<file path="config.mk">
export PLATFORM = asap7
export DESIGN_NAME = multicycle_control
export DESIGN_NICKNAME = d
export VERILOG_FILES = /design/src/rtl/cpu_ctrl_pkg.sv /design/src/rtl/multicycle_ctrl_outdec.sv /design/src/rtl/multicycle_control.sv
export SDC_FILE = /design/constraint.sdc
export NUM_CORES = 1
export LEC_CHECK = 0
export BUFFER_PORTS_ARGS = -buffer_cell BUFx2_ASAP7_75t_R
export CAP_MARGIN = 10
export CORE_UTILIZATION = 45
export CORNER = BC
export CTS_BUF_LIST = BUFx16f_ASAP7_75t_R
export DETAILED_ROUTE_END_ITERATION = 12
export PLACE_DENSITY = 0.74
export SYNTH_ARGS = -nofsm -noshare
export SYNTH_HDL_FRONTEND = slang
export SYNTH_SLANG_ARGS = --single-unit
</file>
<file path="constraint.sdc">
# times in ps, capacitances in fF
create_clock -name clk -period 245 [get_ports clk]
set_input_delay 49 -clock clk [delete_from_list [all_inputs] [get_ports clk]]
set_output_delay 49 -clock clk [all_outputs]
set_load 2 [all_outputs]
</file>
<file path="src/rtl/cpu_ctrl_pkg.sv">
// ---------------------------------------------------------------------------
// cpu_ctrl_pkg
// Shared constants for the multicycle RV32 control path:
//   - major opcodes decoded by the control FSM
//   - ALUOp encoding (also consumed by the ALU control decoder)
//   - ALU operand mux select encodings
//   - 4-bit FSM state encodings (FETCH = 0, TRAP = 0xF)
// ---------------------------------------------------------------------------
package cpu_ctrl_pkg;

    // Major opcodes (IR[6:0])
    localparam logic [6:0] OPC_RTYPE  = 7'b0110011;
    localparam logic [6:0] OPC_OPIMM  = 7'b0010011;
    localparam logic [6:0] OPC_LOAD   = 7'b0000011;
    localparam logic [6:0] OPC_STORE  = 7'b0100011;
    localparam logic [6:0] OPC_BRANCH = 7'b1100011;

    // funct3 values that select the only supported OP-IMM / BRANCH forms
    localparam logic [2:0] F3_ADDI = 3'b000;
    localparam logic [2:0] F3_BEQ  = 3'b000;

    // ALUOp handed to the ALU control decoder
    localparam logic [1:0] ALUOP_ADD   = 2'b00;
    localparam logic [1:0] ALUOP_SUB   = 2'b01;
    localparam logic [1:0] ALUOP_RTYPE = 2'b10;

    // ALU operand A select
    localparam logic [1:0] SRCA_PC    = 2'b00;
    localparam logic [1:0] SRCA_OLDPC = 2'b01;
    localparam logic [1:0] SRCA_RS1   = 2'b10;

    // ALU operand B select
    localparam logic [1:0] SRCB_RS2  = 2'b00;
    localparam logic [1:0] SRCB_FOUR = 2'b01;
    localparam logic [1:0] SRCB_IMM  = 2'b10;

    // FSM state encodings
    typedef enum logic [3:0] {
        ST_FETCH    = 4'h0,
        ST_DECODE   = 4'h1,
        ST_EXEC_R   = 4'h2,
        ST_EXEC_I   = 4'h3,
        ST_WB_ALU   = 4'h4,
        ST_MEM_ADDR = 4'h5,
        ST_MEM_RD   = 4'h6,
        ST_WB_MEM   = 4'h7,
        ST_MEM_WR   = 4'h8,
        ST_BRANCH   = 4'h9,
        ST_TRAP     = 4'hF
    } state_t;

endpackage

</file>
<file path="src/rtl/multicycle_ctrl_outdec.sv">
// ---------------------------------------------------------------------------
// multicycle_ctrl_outdec
// Purely combinational decode of the control FSM state into datapath
// enables, memory requests and mux selects.
// Ports:
//   state      in   current FSM state
//   rst        in   reset; forces every output to 0 while high
//   mem_ready  in   memory completes access this cycle (gates FETCH writes)
//   zero       in   ALU zero flag (gates the beq PC write)
//   pc_write .. pc_source  out  datapath controls
// ---------------------------------------------------------------------------
module multicycle_ctrl_outdec
    import cpu_ctrl_pkg::*;
(
    input  state_t     state,
    input  logic       rst,
    input  logic       mem_ready,
    input  logic       zero,
    output logic       pc_write,
    output logic       ir_write,
    output logic       i_or_d,
    output logic       mem_read,
    output logic       mem_write,
    output logic       reg_write,
    output logic       mem_to_reg,
    output logic [1:0] alu_src_a,
    output logic [1:0] alu_src_b,
    output logic [1:0] alu_op,
    output logic       pc_source
);

    // Everything defaults to 0 so that each state only lists what it drives.
    // Reset overrides the state decode, which is what lets an in-flight
    // memory request drop the moment rst rises, without waiting for a clock.
    always_comb begin
        pc_write   = 1'b0;
        ir_write   = 1'b0;
        i_or_d     = 1'b0;
        mem_read   = 1'b0;
        mem_write  = 1'b0;
        reg_write  = 1'b0;
        mem_to_reg = 1'b0;
        alu_src_a  = SRCA_PC;
        alu_src_b  = SRCB_RS2;
        alu_op     = ALUOP_ADD;
        pc_source  = 1'b0;

        if (!rst) begin
            case (state)
                // PC+4 is computed while the instruction is read; IR and PC
                // only latch on the cycle the memory actually returns data.
                ST_FETCH: begin
                    mem_read  = 1'b1;
                    alu_src_b = SRCB_FOUR;
                    ir_write  = mem_ready;
                    pc_write  = mem_ready;
                end
                // Speculatively form the branch target into ALUOut.
                ST_DECODE: begin
                    alu_src_a = SRCA_OLDPC;
                    alu_src_b = SRCB_IMM;
                end
                ST_EXEC_R: begin
                    alu_src_a = SRCA_RS1;
                    alu_op    = ALUOP_RTYPE;
                end
                ST_EXEC_I, ST_MEM_ADDR: begin
                    alu_src_a = SRCA_RS1;
                    alu_src_b = SRCB_IMM;
                end
                ST_WB_ALU: begin
                    reg_write = 1'b1;
                end
                ST_MEM_RD: begin
                    mem_read = 1'b1;
                    i_or_d   = 1'b1;
                end
                ST_WB_MEM: begin
                    reg_write  = 1'b1;
                    mem_to_reg = 1'b1;
                end
                ST_MEM_WR: begin
                    mem_write = 1'b1;
                    i_or_d    = 1'b1;
                end
                // rs1 - rs2 sets zero; the target already sits in ALUOut.
                ST_BRANCH: begin
                    alu_src_a = SRCA_RS1;
                    alu_op    = ALUOP_SUB;
                    pc_source = 1'b1;
                    pc_write  = zero;
                end
                default: begin
                end
            endcase
        end
    end

endmodule

</file>
<file path="src/rtl/multicycle_control.sv">
// ---------------------------------------------------------------------------
// multicycle_control
// Moore control FSM for the multicycle RV32 core: FETCH, DECODE, EXECUTE,
// MEMORY and WRITEBACK sequencing, memory wait-state stalls, an absorbing
// trap on unsupported opcodes and a retired-instruction counter.
// Ports:
//   clk, rst            clock, asynchronous active-high reset
//   opcode, funct3      instruction fields from IR
//   zero                ALU zero flag
//   mem_ready           memory completes access this cycle
//   pc_write .. pc_source  datapath controls (see multicycle_ctrl_outdec)
//   illegal             sticky illegal-instruction flag
//   instret             retired-instruction count (wraps)
//   state_dbg           current state encoding
// ---------------------------------------------------------------------------
module multicycle_control
    import cpu_ctrl_pkg::*;
#(
    parameter int INSTRET_W = 32
) (
    input  logic                 clk,
    input  logic                 rst,
    input  logic [6:0]           opcode,
    input  logic [2:0]           funct3,
    input  logic                 zero,
    input  logic                 mem_ready,
    output logic                 pc_write,
    output logic                 ir_write,
    output logic                 i_or_d,
    output logic                 mem_read,
    output logic                 mem_write,
    output logic                 reg_write,
    output logic                 mem_to_reg,
    output logic [1:0]           alu_src_a,
    output logic [1:0]           alu_src_b,
    output logic [1:0]           alu_op,
    output logic                 pc_source,
    output logic                 illegal,
    output logic [INSTRET_W-1:0] instret,
    output logic [3:0]           state_dbg
);

    state_t                 state_q;
    state_t                 state_d;
    logic                   illegal_q;
    logic [INSTRET_W-1:0]   instret_q;
    logic                   retire;

    // Next-state logic. opcode is only consulted in DECODE and MEM_ADDR,
    // where IR already holds the current instruction and stays stable.
    always_comb begin
        state_d = state_q;
        case (state_q)
            ST_FETCH:    if (mem_ready) state_d = ST_DECODE;
            ST_DECODE: begin
                if (opcode == OPC_RTYPE)
                    state_d = ST_EXEC_R;
                else if (opcode == OPC_OPIMM && funct3 == F3_ADDI)
                    state_d = ST_EXEC_I;
                else if (opcode == OPC_LOAD || opcode == OPC_STORE)
                    state_d = ST_MEM_ADDR;
                else if (opcode == OPC_BRANCH && funct3 == F3_BEQ)
                    state_d = ST_BRANCH;
                else
                    state_d = ST_TRAP;
            end
            ST_EXEC_R:   state_d = ST_WB_ALU;
            ST_EXEC_I:   state_d = ST_WB_ALU;
            ST_WB_ALU:   state_d = ST_FETCH;
            ST_MEM_ADDR: state_d = (opcode == OPC_LOAD) ? ST_MEM_RD : ST_MEM_WR;
            ST_MEM_RD:   if (mem_ready) state_d = ST_WB_MEM;
            ST_WB_MEM:   state_d = ST_FETCH;
            ST_MEM_WR:   if (mem_ready) state_d = ST_FETCH;
            ST_BRANCH:   state_d = ST_FETCH;
            ST_TRAP:     state_d = ST_TRAP;
            // Unused encodings are treated as a corrupted state and trap.
            default:     state_d = ST_TRAP;
        endcase
    end

    // An instruction retires on the edge that leaves its last state; a store
    // is only finished once the memory accepts the write.
    assign retire = (state_q == ST_WB_ALU) ||
                    (state_q == ST_WB_MEM) ||
                    (state_q == ST_BRANCH) ||
                    (state_q == ST_MEM_WR && mem_ready);

    // State register, sticky illegal flag and retire counter. illegal is set
    // on the edge entering TRAP so it is already high in the first TRAP cycle.
    always_ff @(posedge clk or posedge rst) begin
        if (rst) begin
            state_q   <= ST_FETCH;
            illegal_q <= 1'b0;
            instret_q <= '0;
        end else begin
            state_q <= state_d;
            if (state_d == ST_TRAP)
                illegal_q <= 1'b1;
            if (retire)
                instret_q <= instret_q + INSTRET_W'(1);
        end
    end

    multicycle_ctrl_outdec u_outdec (
        .state      (state_q),
        .rst        (rst),
        .mem_ready  (mem_ready),
        .zero       (zero),
        .pc_write   (pc_write),
        .ir_write   (ir_write),
        .i_or_d     (i_or_d),
        .mem_read   (mem_read),
        .mem_write  (mem_write),
        .reg_write  (reg_write),
        .mem_to_reg (mem_to_reg),
        .alu_src_a  (alu_src_a),
        .alu_src_b  (alu_src_b),
        .alu_op     (alu_op),
        .pc_source  (pc_source)
    );

    assign illegal   = illegal_q;
    assign instret   = instret_q;
    assign state_dbg = state_q;

endmodule

</file>
<file path="asap7_excerpts/config.mk">
# Excerpt of asap7/config.mk
# The design's config.mk overrides what is set with ?=.
export DONT_USE_CELLS          = *x1p*_ASAP7* *xp*_ASAP7*
export DONT_USE_CELLS          += SDF* ICG*
export IO_PLACER_H             ?= M4
export IO_PLACER_V             ?= M5
export MIN_ROUTING_LAYER       ?= M2
export MIN_CLK_ROUTING_LAYER   ?= M4
export MAX_ROUTING_LAYER       ?= M7
</file>
<file path="asap7_excerpts/tech.lef">
# Excerpt of asap7/lef/asap7_tech_1x_201209.lef
LAYER M2
  TYPE ROUTING ;
  DIRECTION HORIZONTAL ;
  WIDTH 0.018 ;
  PITCH 0.045 0.036 ;
END M2
LAYER M3
  TYPE ROUTING ;
  DIRECTION VERTICAL ;
  PITCH 0.036 ;
  WIDTH 0.018 ;
END M3
LAYER M4
  TYPE ROUTING ;
  DIRECTION HORIZONTAL ;
  PITCH 0.048 ;
  WIDTH 0.024 ;
END M4
LAYER M5
  TYPE ROUTING ;
  DIRECTION VERTICAL ;
  PITCH 0.048 ;
  WIDTH 0.024 ;
END M5
LAYER M6
  TYPE ROUTING ;
  DIRECTION HORIZONTAL ;
  PITCH 0.064 ;
  WIDTH 0.032 ;
END M6
LAYER M7
  TYPE ROUTING ;
  DIRECTION VERTICAL ;
  PITCH 0.064 ;
  WIDTH 0.032 ;
  TYPE ROUTING ;
  DIRECTION VERTICAL ;
END M7
# Excerpt of asap7/lef/asap7sc7p5t_28_R_1x_220121a.lef
SITE asap7sc7p5t
  CLASS CORE ;
  SIZE 0.054 BY 0.270 ;
END asap7sc7p5t
</file>
<file path="asap7_excerpts/setRC.tcl">
# Excerpt of asap7/setRC.tcl
# kohm/um and fF/um, for estimates until the routed wires are extracted.
set_layer_rc -layer M2 -resistance 4.62311E-02 -capacitance 1.84542E-01
set_layer_rc -layer M3 -resistance 3.63251E-02 -capacitance 1.53955E-01
set_layer_rc -layer M4 -resistance 2.03083E-02 -capacitance 1.89434E-01
set_layer_rc -layer M5 -resistance 1.93005E-02 -capacitance 1.71593E-01
set_layer_rc -layer M6 -resistance 1.18619E-02 -capacitance 1.76146E-01
set_layer_rc -layer M7 -resistance 1.25311E-02 -capacitance 1.47030E-01
set_wire_rc -signal -resistance 3.23151E-02 -capacitance 1.73323E-01
set_wire_rc -clock -resistance 5.13971E-02 -capacitance 1.44549E-01
</file>
<file path="asap7_excerpts/cells.lib">
/* Excerpt of the cell library that the flow read, with its values unchanged. Cells: for some kinds
   of gate, the type with the most total area after synthesis (run 1). It also covers part of the
   worst setup path after layout (run 1). Delay tables are given for some arcs of that path, cut to
   the rows and columns near its slews and loads. Further tables are examples, with their first few
   index points only. Units and nominal conditions, the same in each file, are given once.
   Everything else is left out. */
/* asap7/lib/NLDM/asap7sc7p5t_AO_RVT_FF_nldm_211120.lib.gz */
library (asap7sc7p5t_AO_RVT_FF_nldm_211120) {
  delay_model : table_lookup;
  capacitive_load_unit (1,ff);
  leakage_power_unit : "1pW";
  time_unit : "1ps";
  voltage_unit : "1V";
  nom_temperature : 0;
  nom_voltage : 0.77;
  operating_conditions (PVT_0P77V_0C) {
    process : 1;
    temperature : 0;
    voltage : 0.77;
  }
  lu_table_template (delay_template_7x7_x1) {
    variable_1 : input_net_transition;
    variable_2 : total_output_net_capacitance;
  }
  cell (AO21x1_ASAP7_75t_R) {
    area : 0.08748;
    pin (Y) {
      direction : output;
      function : "(A1 * A2) + (B)";
      timing () {
        related_pin : "A2";
        timing_sense : positive_unate;
        timing_type : combinational;
        cell_fall (delay_template_7x7_x1) {
          index_1 ("5, 10");
          index_2 ("0.72, 1.44");
          values ( \
            "13.5205, 15.6911", \
            "14.8948, 17.0571" \
          );
        }
      }
    }
    pin (A1) {
      direction : input;
      capacitance : 0.620008;
      rise_capacitance : 0.620008;
      fall_capacitance : 0.611597;
    }
    pin (A2) {
      direction : input;
      capacitance : 0.634173;
      rise_capacitance : 0.634173;
      fall_capacitance : 0.634001;
    }
    pin (B) {
      direction : input;
      capacitance : 0.634463;
      rise_capacitance : 0.626818;
      fall_capacitance : 0.634463;
    }
  }
}
/* asap7/lib/NLDM/asap7sc7p5t_INVBUF_RVT_FF_nldm_220122.lib.gz */
library (asap7sc7p5t_INVBUF_RVT_FF_nldm_211120) {
  lu_table_template (delay_template_7x7_x1) {
    variable_1 : input_net_transition;
    variable_2 : total_output_net_capacitance;
  }
  cell (BUFx2_ASAP7_75t_R) {
    area : 0.0729;
    pin (Y) {
      direction : output;
      function : "A";
      timing () {
        related_pin : "A";
        timing_sense : positive_unate;
        timing_type : combinational;
        cell_fall (delay_template_7x7_x1) {
          index_1 ("5, 10");
          index_2 ("1.44, 2.88, 5.76");
          values ( \
            "13.3951, 15.6055, 19.421", \
            "15.033, 17.2451, 21.0313" \
          );
        }
      }
    }
    pin (A) {
      direction : input;
      capacitance : 0.577042;
      rise_capacitance : 0.577042;
      fall_capacitance : 0.576706;
    }
  }
  cell (INVx1_ASAP7_75t_R) {
    area : 0.04374;
    leakage_power () {
      value : 32.6162;
    }
    pin (Y) {
      direction : output;
      function : "!A";
      timing () {
        related_pin : "A";
        timing_sense : negative_unate;
        timing_type : combinational;
        cell_rise (delay_template_7x7_x1) {
          index_1 ("10, 20, 40");
          index_2 ("2.88, 5.76");
          values ( \
            "12.5882, 20.1878", \
            "16.0743, 23.6779", \
            "21.4407, 30.6086" \
          );
        }
      }
    }
    pin (A) {
      direction : input;
      capacitance : 0.683716;
      rise_capacitance : 0.683678;
      fall_capacitance : 0.683716;
    }
  }
}
/* asap7/lib/NLDM/asap7sc7p5t_SIMPLE_RVT_FF_nldm_211120.lib.gz */
library (asap7sc7p5t_SIMPLE_RVT_FF_nldm_250407) {
  lu_table_template (delay_template_7x7) {
    variable_1 : input_net_transition;
    variable_2 : total_output_net_capacitance;
  }
  cell (AND2x2_ASAP7_75t_R) {
    area : 0.08748;
    pin (Y) {
      direction : output;
      function : "(A * B)";
      timing () {
        related_pin : "B";
        timing_sense : positive_unate;
        timing_type : combinational;
        cell_fall (delay_template_7x7) {
          index_1 ("5, 10, 20");
          index_2 ("1.44, 2.88");
          values ( \
            "13.9294, 16.1726", \
            "15.5715, 17.8149", \
            "18.7696, 20.9977" \
          );
        }
      }
    }
    pin (A) {
      direction : input;
      capacitance : 0.565527;
      rise_capacitance : 0.565527;
      fall_capacitance : 0.554236;
    }
    pin (B) {
      direction : input;
      capacitance : 0.577011;
      rise_capacitance : 0.576139;
      fall_capacitance : 0.577011;
    }
  }
  cell (NOR2x1_ASAP7_75t_R) {
    area : 0.08748;
    pin (Y) {
      direction : output;
      function : "(!A * !B)";
      timing () {
        related_pin : "A";
        timing_sense : negative_unate;
        timing_type : combinational;
        cell_fall (delay_template_7x7) {
          index_1 ("40, 80");
          index_2 ("0.72, 1.44, 2.88");
          values ( \
            "13.8616, 16.8677, 21.8466", \
            "18.0619, 21.9238, 28.4973" \
          );
        }
      }
    }
    pin (A) {
      direction : input;
      capacitance : 1.08944;
      rise_capacitance : 1.05275;
      fall_capacitance : 1.08944;
    }
    pin (B) {
      direction : input;
      capacitance : 1.10419;
      rise_capacitance : 1.10419;
      fall_capacitance : 1.10223;
    }
  }
  cell (OR4x1_ASAP7_75t_R) {
    area : 0.10206;
    cell_leakage_power : 68.2901;
    leakage_power () {
      value : 68.2901;
    }
    pin (Y) {
      direction : output;
      function : "(A) + (B) + (C) + (D)";
    }
    pin (A) {
      direction : input;
      capacitance : 0.65693;
      rise_capacitance : 0.65693;
      fall_capacitance : 0.65538;
    }
    pin (B) {
      direction : input;
      capacitance : 0.613645;
      rise_capacitance : 0.602144;
      fall_capacitance : 0.613645;
    }
    pin (C) {
      direction : input;
      capacitance : 0.612334;
      rise_capacitance : 0.599666;
      fall_capacitance : 0.612334;
    }
    pin (D) {
      direction : input;
      capacitance : 0.630443;
      rise_capacitance : 0.61667;
      fall_capacitance : 0.630443;
    }
  }
  cell (XNOR2x2_ASAP7_75t_R) {
    area : 0.16038;
    cell_leakage_power : 154.365;
    leakage_power () {
      value : 154.365;
    }
    pin (Y) {
      direction : output;
      function : "(A * B) + (!A * !B)";
    }
    pin (A) {
      direction : input;
      capacitance : 1.08224;
      rise_capacitance : 1.07583;
      fall_capacitance : 1.08224;
    }
    pin (B) {
      direction : input;
      capacitance : 1.01434;
      rise_capacitance : 1.01434;
      fall_capacitance : 0.918217;
    }
  }
}
/* asap7/lib/NLDM/asap7sc7p5t_SEQ_RVT_FF_nldm_220123.lib */
library (asap7sc7p5t_SEQ_RVT_FF_nldm_220123) {
  lu_table_template (delay_template_7x7) {
    variable_1 : input_net_transition;
    variable_2 : total_output_net_capacitance;
  }
  power_lut_template (passive_power_template_7x1) {
    variable_1 : input_transition_time;
  }
  cell (DFFASRHQNx1_ASAP7_75t_R) {
    area : 0.37908;
    leakage_power () {
      value : 190.671;
    }
    pin (QN) {
      direction : output;
      function : "IQN";
      timing () {
        related_pin : "CLK";
        timing_sense : non_unate;
        timing_type : rising_edge;
        cell_fall (delay_template_7x7) {
          index_1 ("5, 10, 20");
          index_2 ("1.44, 2.88, 5.76, 11.52");
          values ( \
            "40.4407, 46.7566, 56.3899, 71.9257", \
            "41.9779, 48.2945, 57.9249, 73.4601", \
            "44.7739, 51.0991, 60.73, 76.2625" \
          );
        }
      }
    }
    pin (CLK) {
      direction : input;
      capacitance : 0.503152;
      rise_capacitance : 0.503152;
      fall_capacitance : 0.502958;
      internal_power () {
        when : "(!D * !RESETN * !SETN * !QN)";
        rise_power (passive_power_template_7x1) {
          index_1 ("5, 10");
          values ( \
            "0.3345, 0.32966" \
          );
        }
      }
    }
    pin (D) {
      direction : input;
      capacitance : 0.623429;
      rise_capacitance : 0.623429;
      fall_capacitance : 0.620511;
    }
    pin (RESETN) {
      direction : input;
      capacitance : 0.802909;
      rise_capacitance : 0.802909;
      fall_capacitance : 0.800303;
    }
    pin (SETN) {
      direction : input;
      capacitance : 1.16446;
      rise_capacitance : 1.16211;
      fall_capacitance : 1.16446;
    }
    ff (IQN,IQNN) {
      clear : "!SETN";
      clocked_on : "CLK";
      next_state : "!D";
      preset : "!RESETN";
    }
  }
}
</file>
The excerpt's cells in the synthesized netlist (run 1)
{ "synth_cell_usage": {"columns": ["cell", "count", "total_area_um2"], "rows": [
  ["DFFASRHQNx1", 37, 14.026],
  ["XNOR2x2", 18, 2.887],
  ["OR4x1", 20, 2.041],
  ["INVx1", 45, 1.968],
  ["AO21x1", 9, 0.787],
  ["NOR2x1", 9, 0.787],
  ["AND2x2", 7, 0.612],
  ["BUFx2", 5, 0.364],
  ["other types (22)", 85, 9.652],
  ["all cells", 235, 33.126]
]} }

Cell delays on the worst setup path of the routed design (run 1)
Extracted parasitics: loads include the wires, and delays are computed at the effective capacitance, not at the whole load.
{ "layout_launch": {"path_type": "reg2out", "launch_clock_arrival_ps": 30.4} }
{ "layout_path_arcs": {"columns": ["cell", "arc", "edge_in_out", "input_wire_delay_ps", "input_slew_ps", "fanout", "load_fF", "cell_delay_ps", "t_out_ps"], "rows": [
  ["DFFASRHQNx1", "CLK to QN", "rise to fall", 0.0, 8.1, 5, 4.97, 54.5, 84.9],
  ["INVx1", "A to Y", "fall to rise", 0.3, 38.9, 7, 5.35, 28.5, 113.7],
  ["NOR2x1", "A to Y", "rise to fall", 0.7, 40.4, 1, 0.71, 13.9, 128.2],
  ["AO21x1", "B to Y", "fall to fall", 0.1, 14.6, 1, 0.82, 17.4, 145.6],
  ["AO21x1", "A2 to Y", "fall to fall", 0.1, 8.2, 1, 0.60, 14.0, 159.8],
  ["AND2x2", "B to Y", "fall to fall", 0.0, 6.8, 1, 0.60, 13.2, 173.0],
  ["BUFx2", "A to Y", "fall to fall", 0.0, 6.4, 1, 2.43, 15.2, 188.2]
]} }
{ "layout_capture": {"arrival_time_ps": 188.6, "required_time_ps": 196.0, "setup_slack_ps": 7.4} }

==> out/results.ini, run 1 <==
[critical_path]
reg2regPathDepth=5
critical_path.reg2reg.endpoint=instret[18]
critical_path_buf_inv_count=2
arrival_time_worst_endpoint_ps=189
critPathMaxStageDelay_ps=55
crit_path_max_fanout=7
timing_worst_setup_path_type=flop to primary output
path_cells=INVx1 -> NOR2x1 -> AO21x1 -> AO21x1 -> AND2x2 -> BUFx2
cp_common_cell=AO21x1_ASAP7_75t_R
critical_path_data_required_time_ps=196
r2r_slack_ps=29
timing.critical_path.from_type=flop
cpLargestDelayFamily=flip-flops
timing.rr.start=state_dbg[2]
timing.critical_path.slowest_stage_cell=DFFASRHQNx1_ASAP7_75t_R
critical_path.endpoint_type=primary output

[sta]
worst_slew_pin_slew_ps=48.9
rsz0062_at_grt=false
fin_worst_hold_slack_ps=37.3
fmaxAchievable_mhz=4210
final_setup_violation_count=0
hold_violations=0
final_critical_path_share_of_the_clock_period=0.970
report.final.slew_viol_count=0
fin_crit_ps=238
skew_ps=2.98
setup_total_negative_slack_ps=0
fin_ws_ps=7.43
maxSlewHeadroom=0.847

[grt]
globalRoutem3Util=0.140
grt_usage=0.0701
grt_max_degree=41
grt.m2_usage=0.146
grt_pass1_vias=2313
grt_overflow=0
global_route.peak_usage_layer=M2
grt_pass1_wl_um=1010
grtUsagem4=0.0256

[run]
drv_cap=0

[layout]
layout.cells.most_common=BUFx2_ASAP7_75t_R
fin_util=0.601
final_cell_mix=64 x BUFx2_ASAP7_75t_R, 44 x INVx1_ASAP7_75t_R, 37 x DFFASRHQNx1_ASAP7_75t_R, 37 x TIEHIx1_ASAP7_75t_R, 20 x OR4x1_ASAP7_75t_R
seq_area_um2=14.0
layout-drive-gt1-share=0.362
num-fill-cells=386
finish.instance_area_um2=42.9
layout.cells.non_filler=405
multi_input_comb_area_um2=16.0
antenna_fix_cells=0
num-nets-final=356
area_delta_synth_final_pct=29.6

[route]
detailroute.wirelength.m4_um=63
post_drt_via_cell_ratio=6.21
drt_pass1_iterations=2
wl_m2_um=221
postRouteWirelength_um=635
detail_route.iter0.violations=35
drt_drc_violations_left=0
post_drt_wl_per_cell_um=1.57
m3_length_um=316
ant_nets=0
dr_total_vias=2516

[floorplan]
design.die.area_um2=112
fp.coreArea_um2=71.4
floorplan.die.height_um=10.6
initial_utilization=0.464
design.portCount=65
std_cell_rows=31
fp.dieW_um=10.6

[worst_hold_path]
hold_path_startpoint=illegal
timing.hold.worst.class=flop to flop
worstHoldPathCells=1
timing.hold.worst_endpoint=illegal

[logic_synthesis]
mappedNetlistArea_um2=33.1
synth_cell_types=30
avgSynthCellArea_um2=0.141
synth_warnings=1
post_synthesis_cell_count=235
synth-seq-cells=37
synth-seq-area-share=0.423

[clocking]
cts_root_buffer=BUFx16f_ASAP7_75t_R
hold_buffers=0
numClockSinks=37
tritoncts.num_buffers=5
cts_tree=done
cts.reportedPaths.clkPinSlew_ps=9
clock_path_buffers=2
insertion_delay_ps=32
h-tree-depth=2

[pwr]
power_mw=0.497
ir_drop_uv=5340
p_leak_nw=27.7
pwr_dens_mw_per_mm2=11600

[run_status]
status=finished clean

[placement]
numPlacedInstances=393
pre_cts_slack_ps=31.8
numPortBuffers=64
dp.final_hpwl_um=486
placed_cell_area_um2=40.7
gp_congestion=0.553

==> cells by family (layout without fill, tap and decap cells) <==
family                 count (synthesis)  after routing  share of synthesized area
other                                  1             37                    0.00132
flip-flops                            37             37                      0.423
XOR/XNOR                              31             31                      0.156
AO/OA/AOI/OAI                         22             22                     0.0722
buffers and inverters                 56            128                     0.0924
AND/OR/NAND/NOR                       88             88                      0.255
==> cell type report <==
cell class | instances | area share
repair buffers | 74 | 0.131
tie cells | 37 | 0.0377
multi-input cells | 141 | 0.372
clock buffers | 5 | 0.0374
clock inverters | 3 | 0.00509
well taps | 62 | 0.0421
flip-flops and latches | 37 | 0.327
inverters | 46 | 0.0475
==> report_power, final <==
part / switching, mW / total (mW) / internal [mW] / leakage, nW
logic: 0.0151 / 0.0209 / 0.00585 / 21.3
registers: 0 / 0.184 / 0.184 / 4.64
clock network: 0.101 / 0.292 / 0.191 / 1.78
total: 0.116 / 0.497 / 0.381 / 27.7
==> how the worst max path moves through the flow <==
| stage | cells past startpoint | slack, ps | from | to |
|---|---|---|---|---|
| 2_1_floorplan | 5 | 6 | rst | pc_write |
| 3_3_place_gp | 6 | 33 | rst | i_or_d |
| 3_5_place_dp | 5 | 32 | state_dbg[1] | instret[18] |
| 4_1_cts | 7 | 0.9 | state_dbg[0] | alu_src_a[1] |
| 5_1_grt | 6 | 0.05 | state_dbg[1] | alu_src_a[1] |
| 6_report | 6 | 7 | state_dbg[1] | alu_src_a[1] |
==> flip-flops by register name (all words and copies together), names as in the netlist <==
register and flops:
illegal 1, state_dbg 4, instret 32
==> layer usage <==
metal / part of all wire / up-vias
M1: - / 947
M2: 0.35 / 1348
M3: 0.50 / 177
M4: 0.099 / 44
M5: 0.052 / 0
M6: 0 / 0
M7: 0 / -
==> worst reg2reg max path: cells and delay by family (launching register included) <==
family	cells	stage delay [ps]
buffers and inverters	1	24
and+or+nand+nor	2	65
xor gates and xnor gates	1	21
DFF	1	56
AOI/OAI and AO/OA	1	35
==> cell usage after synthesis, drive strengths merged <==
cell type | number | area share
OR3 | 17 | 0.045
AND2 | 7 | 0.018
AND3 | 8 | 0.021
OA211 | 1 | 0.0035
INV | 46 | 0.061
AND5 | 2 | 0.0070
OR4 | 20 | 0.062
AND4 | 4 | 0.012
TIEHI | 1 | 0.0013
OA21 | 5 | 0.015
AO32 | 1 | 0.0035
XNOR2 | 30 | 0.15
OAI21 | 2 | 0.0070
AOI21 | 1 | 0.0035
OR2 | 6 | 0.016
AO21 | 10 | 0.027
OR5 | 11 | 0.039
BUF | 10 | 0.031
AO211 | 1 | 0.0070
XOR2 | 1 | 0.0053
NOR2 | 9 | 0.024
AOI211 | 1 | 0.0053
DFFASRHQN | 37 | 0.42
NAND2 | 4 | 0.011
==> timing repair <==
action                     4_1_cts  5_1_grt
gates resized for setup          0        1
setup endpoints to repair        0        2
setup buffers                    0        4
No activity file was read; power rests on OpenSTA's default activity.
==> run 2, diff against run 1 <==
--- a/config.mk
+++ b/config.mk
@@ -11,7 +11,7 @@
 export CORNER = BC
 export CTS_BUF_LIST = BUFx16f_ASAP7_75t_R
 export DETAILED_ROUTE_END_ITERATION = 12
-export PLACE_DENSITY = 0.74
+export PLACE_DENSITY = 0.82
 export SYNTH_ARGS = -nofsm -noshare
 export SYNTH_HDL_FRONTEND = slang
 export SYNTH_SLANG_ARGS = --single-unit
==> out/results.ini, run 2 (synthesis gave the netlist of run 1 again) <==
[grt]
globalRoutem3Util=0.146  ; +0.00617
grt_pass1_vias=2301  ; -0.52%
grt_overflow=0  ; unchanged
grt_pass1_wl_um=1040  ; +3.4%
grtUsagem4=0.0358  ; +0.0102
grt.m2_usage=0.149  ; +0.00282
global_route.peak_usage_layer=M2
grt_max_degree=38  ; -7.3%
grt_usage=0.0723  ; +0.00224

[worst_hold_path]
timing.hold.worst_endpoint=illegal
hold_path_startpoint=illegal
timing.hold.worst.class=flop to flop
worstHoldPathCells=1  ; unchanged

[clocking]
hold_buffers=0  ; unchanged
cts_tree=done
h-tree-depth=2  ; unchanged
numClockSinks=37  ; unchanged
cts_root_buffer=BUFx16f_ASAP7_75t_R
insertion_delay_ps=32  ; about the same
cts.reportedPaths.clkPinSlew_ps=8  ; about the same
clock_path_buffers=2  ; unchanged
tritoncts.num_buffers=5  ; unchanged

[sta]
skew_ps=2.11  ; -0.864 ps
fin_crit_ps=238  ; +0.134 ps
maxSlewHeadroom=0.738  ; -0.109
final_setup_violation_count=0  ; unchanged
rsz0062_at_grt=false
report.final.slew_viol_count=0  ; unchanged
hold_violations=0  ; unchanged
worst_slew_pin_slew_ps=83.7  ; +34.8 ps
setup_total_negative_slack_ps=0  ; unchanged
fin_ws_ps=7.30  ; -0.134 ps
final_critical_path_share_of_the_clock_period=0.970  ; about the same
fmaxAchievable_mhz=4210  ; about the same

[run_status]
status=finished clean

[layout]
num-nets-final=354  ; -0.56%
final_cell_mix=64 x BUFx2_ASAP7_75t_R, 45 x INVx1_ASAP7_75t_R, 37 x DFFASRHQNx1_ASAP7_75t_R, 37 x TIEHIx1_ASAP7_75t_R, 20 x OR4x1_ASAP7_75t_R
seq_area_um2=14.0  ; unchanged
layout-drive-gt1-share=0.353  ; -0.00857
max_ffs_per_register=32  ; unchanged
finish.instance_area_um2=42.6  ; -0.75%
layout.cells.most_common=BUFx2_ASAP7_75t_R
layout.cells.non_filler=402  ; -0.74%
num-fill-cells=384  ; -0.52%
antenna_fix_cells=0  ; unchanged
area_delta_synth_final_pct=28.7
multi_input_comb_area_um2=16.0  ; unchanged

[critical_path]
arrival_time_worst_endpoint_ps=189  ; about the same
critical_path_data_required_time_ps=196  ; about the same
critical_path.reg2reg.endpoint=instret[18]
r2r_slack_ps=14  ; -15 ps
timing.critical_path.from_type=flop
crit_path_max_fanout=7  ; unchanged
timing_worst_setup_path_type=flop to primary output
critical_path.endpoint_type=primary output
reg2regPathDepth=6  ; +1
timing.rr.start=state_dbg[0]

[floorplan]
initial_utilization=0.464  ; unchanged
design.die.area_um2=112  ; unchanged
design.portCount=65  ; unchanged
fp.coreArea_um2=71.4  ; unchanged
std_cell_rows=31  ; unchanged
fp.dieW_um=10.6  ; unchanged
floorplan.die.height_um=10.6  ; unchanged

[placement]
gp_congestion=0.561  ; +1.4%
numPlacedInstances=393  ; unchanged
placed_cell_area_um2=40.7  ; -0.14%
pre_cts_slack_ps=29.6  ; -2.15 ps
numPortBuffers=64  ; unchanged
dp.final_hpwl_um=497  ; +2.4%

[pwr]
p_leak_nw=27.4  ; -1.1%
power_mw=0.485  ; -2.4%
ir_drop_uv=3240  ; -39%
pwr_dens_mw_per_mm2=11400  ; -1.6%

[route]
postRouteWirelength_um=632  ; -0.47%
post_drt_via_cell_ratio=6.09  ; -1.9%
drt_drc_violations_left=0  ; unchanged
post_drt_wl_per_cell_um=1.57  ; +0.27%
dr_total_vias=2449  ; -2.7%
drt_pass1_iterations=3  ; +1
detail_route.iter0.violations=43  ; +23%
ant_nets=0  ; unchanged

[run]
drv_cap=0  ; unchanged

## run 2: cell count changes in the layout (fill, tap and decap cells not counted)
cell and delta:
INVx3_ASAP7_75t_R -1, BUFx3_ASAP7_75t_R -1, INVx1_ASAP7_75t_R +1, INVx4_ASAP7_75t_R -1, BUFx4f_ASAP7_75t_R -1
## run 2: worst max-delay path by stage
stage,start,to,depth (start not counted)
6_report,state_dbg[0],alu_src_a[1],6
5_1_grt,state_dbg[0],alu_src_a[1],6
4_1_cts,state_dbg[2],alu_src_a[1],6
3_5_place_dp,state_dbg[0],instret[12],5
3_3_place_gp,state_dbg[0],instret[18],5
2_1_floorplan,rst,pc_write,5
## run 2: area by class of cell
type	count	area share
tap	62	0.0424
tie	37	0.0380
multi-input combinational	141	0.375
inverter	46	0.0479
clock inverter	2	0.00239
sequential	37	0.329
timing repair buffer	72	0.127
clock buffer	5	0.0376
## run 2: through the flow
stage,hold slack [ps],util
6_report,37.2,0.597
5_1_grt,38.6,0.597
2_1_floorplan,35.8,-
3_5_place_dp,37.5,0.570
3_3_place_gp,37.4,0.570
4_1_cts,37.7,0.594
## run 2: what timing repair did
action / in CTS / in global routing
gates resized for setup: 0 / 0
setup buffers: 0 / 2
setup endpoints to repair: 0 / 2
## run 2: worst max-delay path: stages (launching register included)
cell	delay, ps
DFFASRHQNx1_ASAP7_75t_R	56
INVx1_ASAP7_75t_R	21
AND2x2_ASAP7_75t_R	21
AND3x1_ASAP7_75t_R	18
AO21x1_ASAP7_75t_R	11
AND2x2_ASAP7_75t_R	14
BUFx2_ASAP7_75t_R	15
## run 2: layer usage
layer,routed length (µm),share of wire
M2,224,0.35
M3,313,0.50
M4,75,0.12
M5,18,0.028
M6,0,0
M7,0,0
## run 2: where the power goes
| group | internal (mW) | switching (mW) | leakage (nW) | total [mW] |
|---|---|---|---|---|
| sequential | 0.185 | 0 | 4.64 | 0.185 |
| clock | 0.188 | 0.0929 | 1.68 | 0.280 |
| combinational | 0.00549 | 0.0149 | 21.1 | 0.0205 |
==> run 3, diff against run 2 <==
--- a/config.mk
+++ b/config.mk
@@ -10,8 +10,9 @@
 export CORE_UTILIZATION = 45
 export CORNER = BC
 export CTS_BUF_LIST = BUFx16f_ASAP7_75t_R
+export CTS_CLUSTER_SIZE = 12
 export DETAILED_ROUTE_END_ITERATION = 12
-export PLACE_DENSITY = 0.82
+export PLACE_DENSITY = 0.79
 export SYNTH_ARGS = -nofsm -noshare
 export SYNTH_HDL_FRONTEND = slang
 export SYNTH_SLANG_ARGS = --single-unit
==> constraint.sdc (replaced) <==
# times in ps, capacitances in fF
create_clock -name clk -period 256 [get_ports clk]
set_input_delay 51.2 -clock clk [delete_from_list [all_inputs] [get_ports clk]]
set_output_delay 51.2 -clock clk [all_outputs]
set_load 2 [all_outputs]
==> out/results.ini, run 3 (synthesis gave the netlist of run 1 again) <==
[run_status]
status=finished clean

[route]
postRouteWirelength_um=646  ; +2.2%
post_drt_via_cell_ratio=6.22  ; +2.2%
dr_total_vias=2483  ; +1.4%
post_drt_wl_per_cell_um=1.62  ; +3.0%
drt_drc_violations_left=0  ; unchanged
drt_pass1_iterations=4  ; +1
ant_nets=0  ; unchanged
detail_route.iter0.violations=35  ; -19%

[sta]
skew_ps=1.76  ; -0.348 ps
final_setup_violation_count=0  ; unchanged
worst_slew_pin_slew_ps=102  ; +18.0 ps
final_critical_path_share_of_the_clock_period=0.966
setup_total_negative_slack_ps=0  ; unchanged
report.final.slew_viol_count=0  ; unchanged
hold_violations=0  ; unchanged
fin_ws_ps=8.78  ; +1.49 ps
maxSlewHeadroom=0.682  ; -0.0561
fin_worst_hold_slack_ps=39.5  ; +2.25 ps
rsz0062_at_grt=false
fin_crit_ps=247
fmaxAchievable_mhz=4050

[floorplan]
std_cell_rows=31  ; unchanged
fp.dieW_um=10.6  ; unchanged
design.portCount=65  ; unchanged
design.die.area_um2=112  ; unchanged
initial_utilization=0.464  ; unchanged
fp.coreArea_um2=71.4  ; unchanged
floorplan.die.height_um=10.6  ; unchanged

[critical_path]
path_cells=OR2x2 -> NOR2x1 -> AO21x1 -> AO21x1 -> AND2x2 -> BUFx2
critical_path.endpoint_type=primary output
timing.critical_path.slowest_stage_cell=DFFASRHQNx1_ASAP7_75t_R
crit_path_max_fanout=12  ; +5
path_depth=6  ; unchanged
critical_path_buf_inv_count=1  ; -1
cp_common_cell=AO21x1_ASAP7_75t_R
reg2regPathDepth=5  ; -1
arrival_time_worst_endpoint_ps=196  ; +7 ps
critPathMaxStageDelay_ps=67  ; +12 ps
critical_path_data_required_time_ps=205  ; +9 ps
cpLargestDelayFamily=flip-flops
timing_worst_setup_path_type=flop to primary output
timing.critical_path.from_type=flop

[clocking]
cts.reportedPaths.clkPinSlew_ps=8  ; about the same
postCtsSetupRepairBufs=0  ; unchanged
h-tree-depth=2  ; unchanged
clock_path_buffers=2  ; unchanged
numClockSinks=37  ; unchanged
hold_buffers=0  ; unchanged
post_cts_resize_count=0  ; unchanged
insertion_delay_ps=31  ; about the same
cts_root_buffer=BUFx16f_ASAP7_75t_R
tritoncts.num_buffers=5  ; unchanged
cts_tree=done

[layout]
num-nets-final=352  ; -0.56%
antenna_fix_cells=0  ; unchanged
fin_util=0.593  ; -0.00388
layout.cells.most_common=BUFx2_ASAP7_75t_R
final_cell_mix=64 x BUFx2_ASAP7_75t_R, 44 x INVx1_ASAP7_75t_R, 37 x DFFASRHQNx1_ASAP7_75t_R, 37 x TIEHIx1_ASAP7_75t_R, 20 x OR4x1_ASAP7_75t_R
num-fill-cells=391  ; +1.8%
layout-drive-gt1-share=0.350  ; -0.00279
max_ffs_per_register=32  ; unchanged
area_delta_synth_final_pct=27.8

[pwr]
ir_drop_uv=3930  ; +21%
p_leak_nw=27.1  ; -1.2%
pwr_dens_mw_per_mm2=10900  ; -4.4%

[run]
drv_cap=0  ; unchanged

[worst_hold_path]
timing.hold.worst.class=flop to flop
worstHoldPathCells=1  ; unchanged

[placement]
dp.final_hpwl_um=502  ; +1.0%
numPortBuffers=64  ; unchanged
gp_congestion=0.561  ; about the same
pre_cts_slack_ps=38.7  ; +9.10 ps

[grt]
grt_max_degree=39  ; +2.6%
grt_overflow=0  ; unchanged
grt_pass1_wl_um=1050  ; +0.38%
grt_usage=0.0721  ; -0.000267
grt_pass1_vias=2347  ; +2.0%

## run 3: cell types whose count changed in the layout (fill, tap and decap cells not counted)
cell	change
INVx1_ASAP7_75t_R	-1
BUFx3_ASAP7_75t_R	-1
BUFx6f_ASAP7_75t_R	-1
## run 3: per-layer routing
layer  global-route usage  part of all wire  vias to the layer above  routed length [µm]
M5                 0.0239             0.033                        0                  21
M7                      0                 0                        -                   0
M1                      -                 -                      937                   -
M6                      0                 0                        0                   0
M2                  0.157              0.36                     1334                 233
M3                  0.138              0.47                      180                 302
M4                 0.0358              0.14                       32                  89
## run 3: path summary, 6_finish.rpt
check	startpoint	end	slack (ps)
max	state_dbg[2]	alu_src_a[1]	9
min	illegal	illegal	39
max reg2reg	instret[8]	instret[31]	36
min reg2reg	illegal	illegal	39
max in group asynchronous	rst	instret[10]	172
min in group asynchronous	rst	instret[1]	53
## run 3: through the flow
step | total power [mW] | cell area [µm²] | std cells
2_1_floorplan | 0.191 | 34.7 | 271
3_3_place_gp | 0.199 | 40.7 | 393
3_5_place_dp | 0.199 | 40.7 | 393
4_1_cts | 0.462 | 42.3 | 399
5_1_grt | 0.469 | 42.3 | 399
6_report | 0.461 | 42.3 | 399
## run 3: report_power, final
part	internal (mW)	switching (mW)
combinational	0.00525	0.0144
clock	0.179	0.0859
sequential	0.177	0
## run 3: cell type report
type / instances / area, µm² / share of cell area
flip-flops and latches: 37 / 14.0 / 0.331
clock inverters: 1 / 0.0583 / 0.00138
repair buffers: 70 / 5.19 / 0.123
multi-input cells: 141 / 16.0 / 0.378
tie cells: 37 / 1.62 / 0.0382
well taps: 62 / 1.81 / 0.0427
inverters: 46 / 2.04 / 0.0482
clock buffers: 5 / 1.60 / 0.0379
